--- config.mk ---
export PLATFORM = ihp-sg13g2
export DESIGN_NAME = print_arbiter
export DESIGN_NICKNAME = d
export VERILOG_FILES = /design/src/rtl/print_arbiter.sv
export SDC_FILE = /design/constraint.sdc
export NUM_CORES = 1
export LEC_CHECK = 0
export BUFFER_PORTS_ARGS = -buffer_cell sg13g2_buf_2
export CORE_MARGIN = 30
export CORE_UTILIZATION = 61
export CTS_CLUSTER_SIZE = 6
export DETAILED_ROUTE_END_ITERATION = 12
export GPL_ROUTABILITY_DRIVEN = 0
export HOLD_SLACK_MARGIN = 0.12
export PLACE_DENSITY = 0.92
export RECOVER_POWER = 25
export SYNTH_ARGS = -nofsm -noshare
export SYNTH_HDL_FRONTEND = slang
export SYNTH_SLANG_ARGS = --single-unit
--- constraint.sdc ---
create_clock -name clk -period 2.7 [get_ports clk]
set_input_delay 0.54 -clock clk [delete_from_list [all_inputs] [get_ports clk]]
set_output_delay 0.54 -clock clk [all_outputs]
set_load 0.03 [all_outputs]
--- src/rtl/print_arbiter.sv ---
// print_arbiter: shares one console output channel among NCORES ALUs.
// A round-robin arbiter grants at most one PRINT request per cycle and
// pushes {core index, value} into a first-word-fall-through FIFO. The FIFO
// drains through a valid/ready interface. Every requester that is not
// granted is stalled so its ALU holds the PRINT instruction and value.
module print_arbiter #(
  parameter int NCORES     = 4,
  parameter int FIFO_DEPTH = 4,
  parameter int CORE_W     = 4
) (
  input  logic                   clk,
  input  logic                   rst,
  input  logic [NCORES-1:0]      print_valid,
  input  logic [NCORES*16-1:0]   print,
  output logic [NCORES-1:0]      core_stall,
  output logic                   out_valid,
  output logic [15:0]            out_data,
  output logic [CORE_W-1:0]      out_core,
  input  logic                   out_ready,
  output logic [CORE_W:0]        fifo_count
);

  localparam int PTR_W = (FIFO_DEPTH > 1) ? $clog2(FIFO_DEPTH) : 1;
  localparam logic [CORE_W:0]   DEPTH_C = (CORE_W+1)'(FIFO_DEPTH);
  localparam logic [CORE_W-1:0] LAST_C  = CORE_W'(NCORES - 1);

  // Arbitration and FIFO state
  logic [CORE_W-1:0] r_rr_ptr;
  logic [PTR_W-1:0]  r_wr_ptr;
  logic [PTR_W-1:0]  r_rd_ptr;
  logic [CORE_W:0]   r_count;
  logic [15:0]       r_mem_data [FIFO_DEPTH];
  logic [CORE_W-1:0] r_mem_core [FIFO_DEPTH];

  // Combinational arbitration results
  logic              w_accept;
  logic              w_hit_hi;
  logic              w_hit_any;
  logic [CORE_W-1:0] w_idx_hi;
  logic [CORE_W-1:0] w_idx_any;
  logic              w_grant;
  logic [CORE_W-1:0] w_gidx;
  logic [NCORES-1:0] w_gnt_vec;
  logic [15:0]       w_push_data;
  logic              w_pop;

  // Full check ignores same-cycle pop, keeping out_ready off the stall path.
  assign w_accept = !rst && (r_count < DEPTH_C);
  assign w_pop    = out_valid && out_ready;

  // Round-robin search: lowest requester at or above rr_ptr, else lowest
  // requester overall (the wrap-around part of the search).
  always_comb begin
    w_hit_hi  = 1'b0;
    w_hit_any = 1'b0;
    w_idx_hi  = '0;
    w_idx_any = '0;
    for (int unsigned i = 0; i < NCORES; i++) begin
      if (print_valid[i] && !w_hit_any) begin
        w_hit_any = 1'b1;
        w_idx_any = CORE_W'(i);
      end
      if (print_valid[i] && !w_hit_hi && (32'(r_rr_ptr) <= i)) begin
        w_hit_hi = 1'b1;
        w_idx_hi = CORE_W'(i);
      end
    end
    w_grant = w_accept && w_hit_any;
    w_gidx  = w_hit_hi ? w_idx_hi : w_idx_any;
  end

  // Grant decode, stall generation and selection of the granted value
  always_comb begin
    w_gnt_vec   = '0;
    w_push_data = '0;
    for (int unsigned i = 0; i < NCORES; i++) begin
      w_gnt_vec[i] = w_grant && (w_gidx == CORE_W'(i));
      if (w_gnt_vec[i]) begin
        w_push_data = print[i*16 +: 16];
      end
    end
  end

  assign core_stall = print_valid & ~w_gnt_vec;

  // FIFO head presentation; an empty FIFO shows zeros
  assign out_valid  = (r_count != '0);
  assign out_data   = out_valid ? r_mem_data[r_rd_ptr] : '0;
  assign out_core   = out_valid ? r_mem_core[r_rd_ptr] : '0;
  assign fifo_count = r_count;

  // FIFO storage writes; contents need no reset since count gates validity
  always_ff @(posedge clk) begin
    if (w_grant) begin
      r_mem_data[r_wr_ptr] <= w_push_data;
      r_mem_core[r_wr_ptr] <= w_gidx;
    end
  end

  // Pointer, occupancy and round-robin state updates
  always_ff @(posedge clk or posedge rst) begin
    if (rst) begin
      r_rr_ptr <= '0;
      r_wr_ptr <= '0;
      r_rd_ptr <= '0;
      r_count  <= '0;
    end else begin
      if (w_grant) begin
        r_wr_ptr <= r_wr_ptr + 1'b1;
        r_rr_ptr <= (w_gidx == LAST_C) ? '0 : w_gidx + 1'b1;
      end
      if (w_pop) begin
        r_rd_ptr <= r_rd_ptr + 1'b1;
      end
      case ({w_grant, w_pop})
        2'b10:   r_count <= r_count + 1'b1;
        2'b01:   r_count <= r_count - 1'b1;
        default: r_count <= r_count;
      endcase
    end
  end

endmodule

**Word-level counts from Yosys, hierarchy flattened**

Memory sizes are Yosys's and may differ from the RTL's.
Index checks and enable logic that the tools add are counted.

- Register bits after elaboration: 13
- RAM bits: 80
- Input bits: 71
- Word-level logic and storage cells: 75
- Memories kept: 2

- $add $sub $neg: 5
- Magnitude comparators: 5
- Equal/unequal tests: 5
- Multiplexer cells: 25
- Bitwise operators: 2
- Reduce and logical (&&, ||, !) cells: 27

Memory list:

| memory | words | width | read ports | clocked after Yosys merged registers in | write ports | RTL line | RTL |
|---|---|---|---|---|---|---|---|
| r_mem_data | 4 | 16 | 1 | 0 | 1 | 32 | `logic [15:0] r_mem_data [FIFO_DEPTH];` |
| r_mem_core | 4 | 4 | 1 | 0 | 1 | 33 | `logic [CORE_W-1:0] r_mem_core [FIFO_DEPTH];` |

Operator list:

| operator | count |
|---|---|
| $mux 16 | 5 |
| $mux 4 | 7 |
| $logic_and 1x1->1 | 17 |
| $mux 1 | 12 |
| $pmux 5 s2 | 1 |
| $eq 4x2->1 const B | 2 |
| $le 4x1->1 const B | 2 |
| $le 4x2->1 const B | 2 |
| $logic_not 1->1 | 7 |
| $add 5x1->5 const B | 1 |
| $lt 5x3->1 const B | 1 |
| $reduce_bool 5->1 | 1 |
| $sub 5x1->5 const B | 1 |
| $add 2x1->2 const B | 2 |
| $add 4x1->4 const B | 1 |
| $and 4x4->4 | 1 |
| $eq 4x1->1 const B | 1 |
| $logic_not 4->1 | 1 |
| $not 4->4 | 1 |
| $eq 2x1->1 const B | 1 |
| $eq 2x2->1 const B | 1 |
| $reduce_bool 2->1 | 1 |

**Logic depth before layout (Yosys ltp)**

Gate-level depths: netlist (run 1).

- Depth in word-level cells: 22
- Depth in mapped cells: 9

**Worst setup path after synthesis (run 1)**

OpenSTA, ideal clock, no wires.

- Path type: input port to output port
- From: input port print_valid[0]
- To: output port core_stall[0]
- Arrival: 1.315 ns
- Data required time: 2.160 ns
- Slack: 0.845 ns
- Stages: 7
- Path through: buf_4 > nand2b_1 > a21oi_1 > or3_1 > buf_1 > and2_1 > a21oi_1

- Cells in the longest elaborated chain, start to end: 19
- Elaborated cells between the ends (all ways): 36
- Those cells by class: mux (15); bitwise (2); reduce/logical (19)

RTL lines:

| what | RTL line | RTL |
|---|---|---|
| from (decl) | 13 | `input logic [NCORES-1:0] print_valid,` |
| $logic_and 1x1->1 | 63 | `if (print_valid[i] && !w_hit_hi && (32'(r_rr_ptr) <= i)) begin` |
| $mux 1 | 63 |  |
| $logic_not 1->1 | 63 |  |
| $logic_and 1x1->1 (2 in a row) | 63 |  |
| $mux 1 | 63 |  |
| $logic_not 1->1 | 63 |  |
| $logic_and 1x1->1 (2 in a row) | 63 |  |
| $mux 1 | 63 |  |
| $logic_not 1->1 | 63 |  |
| $logic_and 1x1->1 (2 in a row) | 63 |  |
| $mux 4 / $mux 1 (equally long branches) | 63 |  |
| $mux 4 | 69 | `w_gidx = w_hit_hi ? w_idx_hi : w_idx_any;` |
| $logic_not 4->1 | 77 | `w_gnt_vec[i] = w_grant && (w_gidx == CORE_W'(i));` |
| $logic_and 1x1->1 | 77 |  |
| $not 4->4 | 84 | `assign core_stall = print_valid & ~w_gnt_vec;` |
| $and 4x4->4 (*) | 84 |  |
| to (decl) | 15 | `output logic [NCORES-1:0] core_stall,` |

Every way passes the cells marked *; elsewhere a longest branch is shown, timed or not.

**Worst setup path after layout (run 1)**

- From: register r_rd_ptr[0]
- To: output port out_data[15]

- Cells in the longest elaborated chain, start to end: 2

RTL lines:

| what | RTL line | RTL |
|---|---|---|
| from (decl) | 30 | `logic [PTR_W-1:0] r_rd_ptr;` |
| from (signal assigned) | 113 | `r_rd_ptr <= r_rd_ptr + 1'b1;` |
| $mem_v2 4x16 | - |  |
| $mux 16 | 88 | `assign out_data = out_valid ? r_mem_data[r_rd_ptr] : '0;` |
| to (decl) | 17 | `output logic [15:0] out_data,` |

Every way passes these cells.

==> metrics.md, run 1 <==
| Metric | Value |
|---|---|
| Status | finished, violations left |
| Failing checks | max-fanout violations |
| Dpl hpwl | around 20000 um |
| Xor-xnor portion of the synthesized cell area | 0.838% |
| Metal2 WL | roughly 13000 um |
| Skew final | 0.00409 ns |
| GRT Util Overall | 9.05% |
| Routed vias | 5597 |
| Finished Core Util | roughly 71% |
| FMAX | 470 MHz |
| Clock slew at reported path FFs | 0.03 ns |
| Synth-to-Final Area Change | 14.9% |
| Max-slew violations | 0 |
| Register area | a little over 0.004 sq mm |
| Compound-Gate Fraction of Synth Area | 16.8% |
| Period minus WS final | 2.13 ns |
| Final Cycle Share | 78.8% |
| Multi-input combinational cell area | 0.00534 sq mm |
| # H-tree levels | 4 |
| Synth Warn # | 1 |
| Synth unique cells | 31 |
| Tap Count | 0 |
| Cell row count | 34 |
| Vias in the first global route | about 5500 |
| CTS tree | built |
| Simple-gate share of the synthesized area | 27.3% |
| Cts hold-fix bufs | 0 |
| First-pass GRT wire length | 37900 um |
| Core area | 0.0167 sq mm |
| Slew headroom | 82.4% |
| Initial core utilization | 62.2% |
| Non-Filler Instances | around 850 |
| Final TNS setup | 0 ns |
| Cell Pwr Density | 461 mW/mm^2 |
| Synthesized cell area | around 0.010 sq mm |
| Power consumption | about 5.5 mW |
| Gr ovfl total | 0 |
| CP Launch Type | register |
| Share of post-route cells with drive strength above 1 | a little over an eighth |
| Detailed Route Iter0 Violations | 459 |
| Largest net degree at the start of global routing | 17 |
| Largest family of logic cells by synthesized area | simple AND/OR/NAND/NOR gates |
| Setup violations, final | 0 |
| Post-CTS Resized | 0 |
| WP data required | 2.16 ns |
| Pre-antenna DRT Iters | 5 |
| Routed wl Metal3 | 10800 um |
| Internal Power | 3.81 mW |
| Arrival @ worst endpoint | 1.59 ns |
| Worst-Skew Late Latency | ~0.34 ns |
| Final Hold Violating Endpoints | 0 |
| NumNets Final | 912 |
| Worst slew pin tran | 0.441 ns |
| Die X | 191 um |
| Leak | 370 nW |
| Peak VDD IR | 8220 uV |
| Synth cell count leaders | 83 x dfrbpq_1, 69 x nand2_1, 66 x a221oi_1, 50 x and2_1, 38 x nor2_1 |
| Setup bufs post-CTS | 0 |
| Multiplexer area fraction after synthesis | 6.60% |
| Flop pwr share | 48.1% |
| Dpl cell area | about 0.012 sq mm |
| Max-Cap Viols | 0 |
| Share of the synthesized area in the top cell type | 39.1% |
| Largest cells by area after synthesis | dfrbpq_1 39%, a221oi_1 9.2%, mux4_1 6.6% |
| Primary FF master, synth | dfrbpq_1 |
| Clk network pwr share | between 10% and 20% |
| Sinks on Clock Net | 83 |
| Number of fillers in the final layout | 780 |
| Root buffer cell | buf_4 |
| CP Max Fanout | 7 |
| Syn avg cell area | 16.2 sq um |
| Cell count after placement | 822 |
| Die H | around 190 um |
| Clock Path Buffers | 2 |
| Crit path capture type | output port |
| Seq/Total Area, Yosys | 39.1% |
| #FFs+latches synth | 83 |
| Top layer in use | Metal5 |
| Routed vias/inst | 6.57 |
| Final wirelength | between 20000 and 25000 um |
| Critical path class | register to output port |
| Top Ports | 101 |
| Metal4 routed WL | 1440 um |
| Die area | 0.0363 sq mm |
| Cell taking the most area after synthesis | dfrbpq_1 |
| Wirelength per Cell | 29.2 um |
| Post-route antenna net violation count | 0 |
| Diode count | 0 |
| Mapped Cells | approximately 640 |
| Combinational power share | 37.5% |
| Antenna violations before repair | 0 |
| Port buffer count | 98 |
| Switching Share | 30.8% |
| HP Class | register to register |
| Max-fanout violation count | 1 |
| Fin area | 0.0119 sq mm |
| Top-count cell post-synth | dfrbpq_1 |
| P_sw | 1.70 mW |
| DRC | 0 |
| Cts bufs inserted | 17 |
| RSZ-0062 raised after global routing | no |
sequential cells by signal (all words and copies together) (netlist names):
signal and flops:
r_mem_data 64, r_mem_core 8, fifo_count 5, r_rd_ptr 2, r_rr_ptr 2, r_wr_ptr 2
per-stage QoR:
step | setup WS (ns) | hold slack (ns)
2_1_floorplan | 0.845 | 0.262
3_5_place_dp | 0.614 | 0.281
3_3_place_gp | 0.680 | 0.274
4_1_cts | 0.562 | 0.291
6_report | 0.574 | 0.292
5_1_grt | 0.501 | 0.306
power by group through the flow:
stage	combinational (mW)	clock (mW)	sequential (mW)
after CTS	2.07	0.805	2.65
after detailed placement	2.05	0	2.67
after global placement	1.99	0	2.64
after global routing	2.22	0.863	2.69
final	2.07	0.795	2.65
after floorplan	1.62	0	2.56
final timing paths:
kind	end	slack (ns)	depth (start not counted)	startpoint
setup / recovery	out_data[15]	0.57	4	r_rd_ptr[0]$_DFFE_PP0P_
hold / removal	r_mem_core[3][0]$_DFFE_PP_	0.29	2	r_mem_core[3][0]$_DFFE_PP_
setup reg to reg	r_mem_data[0][6]$_DFFE_PP_	0.87	7	fifo_count[3]$_DFFE_PP0P_
hold reg to reg	r_mem_core[3][0]$_DFFE_PP_	0.29	2	r_mem_core[3][0]$_DFFE_PP_
max in group asynchronous	fifo_count[1]$_DFFE_PP0P_	1.94	3	rst
min in group asynchronous	fifo_count[3]$_DFFE_PP0P_	0.51	2	rst
routing by layer:
metal,vias up,global-route usage (%)
Metal2,2560,23.2
Metal3,283,13.9
Metal4,4,0.0858
Metal5,-,0
Metal1,2750,-
worst max-delay path, cell delays in order, from the launching register on:
cell,delay (ns)
dfrbpq_1,0.33
buf_1,0.37
mux4_1,0.35
and2_1,0.09
buf_2,0.11
final cells by class:
| cell class | count | share of cell area, % |
|---|---|---|
| clock buffers | 17 | 3.28 |
| repair buffers | 181 | 12.4 |
| clock inverters | 13 | 0.592 |
| multi-input cells | 473 | 44.7 |
| tie cells | 74 | 4.50 |
| inverters | 11 | 0.501 |
| flip-flops and latches | 83 | 34.0 |
kinds of logic after synthesis:
group	count (synthesis)
AOI/OAI and AO/OA	148
xor gates and xnor gates	6
buffers and inverters	84
DFF	83
muxes	18
other	2
and+or+nand+nor	301
cells in the final DEF, fill, tap and decap left out, types with 28 or more instances in the layout:
cell type and n:
nand3b_1 36, a221oi_1 66, dfrbpq_1 83, and2_1 50, a21oi_1 28, nor2_1 39
buf_2 91, o21ai_1 33, buf_1 90, nand2_1 69, or3_1 33, tiehi 72
Note: power is estimated with default switching activity, not from simulation.
==> inputs of run 2 (changes only) <==
CORE_UTILIZATION = 58   (was 61)
PLACE_DENSITY = 0.88   (was 0.92)
clock period = 2.18 ns   (was 2.7 ns; I/O delays follow)
==> metrics.md, run 2 (synthesis results as in run 1) <==
| Metric | Value |
|---|---|
| Status | finished, violations left |
| Failing checks | max-fanout violations |
| Sinks on Clock Net | 83 |
| Cts bufs inserted | 17 |
| Dpl hpwl | around 20000 um |
| Setup violations, final | 0 |
| Flop pwr share | 47.6% |
| Cell row count | 35 |
| Post-route antenna net violation count | 0 |
| Buf+Inv Stages, Crit Path | 2 |
| Internal Power | 4.77 mW |
| Max incr delay on CP | 0.25 ns |
| Slew headroom | 82.4% |
| Pre-antenna DRT Iters | 5 |
| Max-slew violations | 0 |
| Die H | about 190 um |
| Metal2 WL | 12100 um |
| Top Ports | ~100 |
| Diode count | 0 |
| Synth-to-Final Area Change | 16.8% |
| Vias in the first global route | 5571 |
| Routed vias | 5712 |
| Power consumption | 6.90 mW |
| Skew final | 0.00727 ns |
| Wirelength per Cell | 29.1 um |
| Combinational power share | 37.9% |
| Final TNS setup | 0 ns |
| Routed vias/inst | 6.61 |
| # H-tree levels | 4 |
| Final Cycle Share | 89.5% |
| Number of fillers in the final layout | 850 |
| Register-to-Register Path Depth | 7 |
| Most used cell, CP | a21oi_1 |
| Largest net degree at the start of global routing | 17 |
| Initial core utilization | roughly three fifths |
| Setup WS pre-CTS | 0.211 ns |
| FMAX | a little over 500 MHz |
| Share of post-route cells with drive strength above 1 | 15.2% |
| Critical Path Stages | 7 |
| Max-fanout violation count | 1 |
| CP Launch Type | register |
| Crit path capture type | output port |
| Antenna violations before repair | 0 |
| Clk network pwr share | 14.5% |
| RSZ-0062 raised after global routing | no |
| Port buffer count | 98 |
| Worst-Skew Late Latency | 0.34 ns |
| Die X | slightly below 200 um |
| Routed wl Metal3 | ~11000 um |
| Final wirelength | 25100 um |
| Cell Pwr Density | 569 mW/mm^2 |
| Final Hold Violating Endpoints | 0 |
| Die area | 0.0376 sq mm |
| Peak VDD IR | approximately 6600 uV |
| Max reg flops | 64 |
| Clock Path Buffers | 2 |
| WP data required | 1.74 ns |
| Tap Count | 0 |
| Detailed Route Iter0 Violations | 548 |
| Critical path class | register to output port |
| Multi-input combinational cell area | 0.00535 sq mm |
| GRT Util Overall | under 10% |
| Root buffer cell | buf_4 |
| CP max-delay cell | or3_1 |
| Leak | 417 nW |
| Switching Share | 30.8% |
| Core area | roughly 0.018 sq mm |
| Period minus WS final | 1.95 ns |
| Gr ovfl total | 0 |
| Max-Cap Viols | 0 |
| Arrival @ worst endpoint | about 1.5 ns |
| NumNets Final | 924 |
| Most common cell after layout, fill and taps aside | buf_2 |
| Register area | 0.00407 sq mm |
| Finished Core Util | 68.8% |
| Hold Path Cell Cnt | 2 |
| Worst slew pin tran | 0.441 ns |
| CTS tree | built |
| Cells along the critical path | buf_1 > nand2b_1 > a21oi_1 > or3_1 > and2_1 > a21oi_1 > buf_2 |
| P_sw | 2.13 mW |
| First-pass GRT wire length | 38300 um |
| Post-Route Hold Slack | between 0.2 and 0.3 ns |
| Delay-heaviest family, CP | simple AND/OR/NAND/NOR gates |
| Metal4 routed WL | between 1500 and 2000 um |
| CP Max Fanout | 8 |
| DRC | 0 |
| Clock slew at reported path FFs | 0.04 ns |
| HP Class | register to register |
| Largest register by flop count | r_mem_data |
| Most frequent cells in the layout | 102 x buf_2, 83 x dfrbpq_1, 83 x buf_1 |
| Final worst slack | 0.230 ns |
run 2: changes by cell type in the layout (fill, tap and decap cells not counted):
cell and change:
buf_2 +11, buf_1 -7, buf_4 +5, buf_8 +3
nand2_1 -1, nand2_2 +1
run 2: worst min-delay path: stages, from the launching register on:
cell      delay (ns)
dfrbpq_1        0.18
nand2_1         0.04
o21ai_1         0.04
run 2: what timing repair did:
| item | CTS | global route |
|---|---|---|
| hold buffers | 0 | 0 |
| endpoints found under the hold margin | 0 | 0 |
| endpoints found under the setup margin | 0 | 1 |
| resized for setup | 0 | 1 |
| setup buffers | 0 | 0 |
run 2: area by class of cell:
cell class / instances / area share, %
Clock buffer: 17 / 3.23
Clock inverter: 13 / 0.583
Inverter: 11 / 0.493
Multi-Input combinational cell: 473 / 44.0
Sequential cell: 83 / 33.5
Tie cell: 74 / 4.42
Timing Repair Buffer: 193 / 13.8
run 2: final timing paths:
path | end | startpoint | slack (ns)
worst min-delay path | r_mem_core[2][1]$_DFFE_PP_ | r_mem_core[2][1]$_DFFE_PP_ | 0.29
max in group asynchronous | r_wr_ptr[1]$_DFFE_PP0P_ | rst | 1.49
worst min register to register | r_mem_core[2][1]$_DFFE_PP_ | r_mem_core[2][1]$_DFFE_PP_ | 0.29
min in group asynchronous | fifo_count[1]$_DFFE_PP0P_ | rst | 0.42
worst max-delay path | core_stall[0] | r_rr_ptr[1]$_DFFE_PP0P_ | 0.23
worst max register to register | r_mem_data[0][3]$_DFFE_PP_ | fifo_count[2]$_DFFE_PP0P_ | 0.43
run 2: power groups by stage:
stage	Sequential [mW]	Clock [mW]	Combinational [mW]
floorplan	3.17	0	2.01
global placement	3.28	0	2.54
detailed placement	3.31	0	2.61
CTS	3.28	1.01	2.63
global route	3.33	1.08	2.82
finish	3.29	0.999	2.62
run 2: through the flow:
step / std cells / area, sq um
after global placement: 834 / 11700
after global routing: 864 / 12100
after floorplan: 714 / 10900
after detailed placement: 834 / 11700
final: 864 / 12100
after CTS: 864 / 12200
run 2: routing by layer:
metal	vias to the layer above	track usage, %	part of all wire, %
Metal1	2767	-	-
Metal2	2646	22.5	48
Metal5	-	0	0.056
Metal4	2	0.181	6.3
Metal3	297	14.1	45
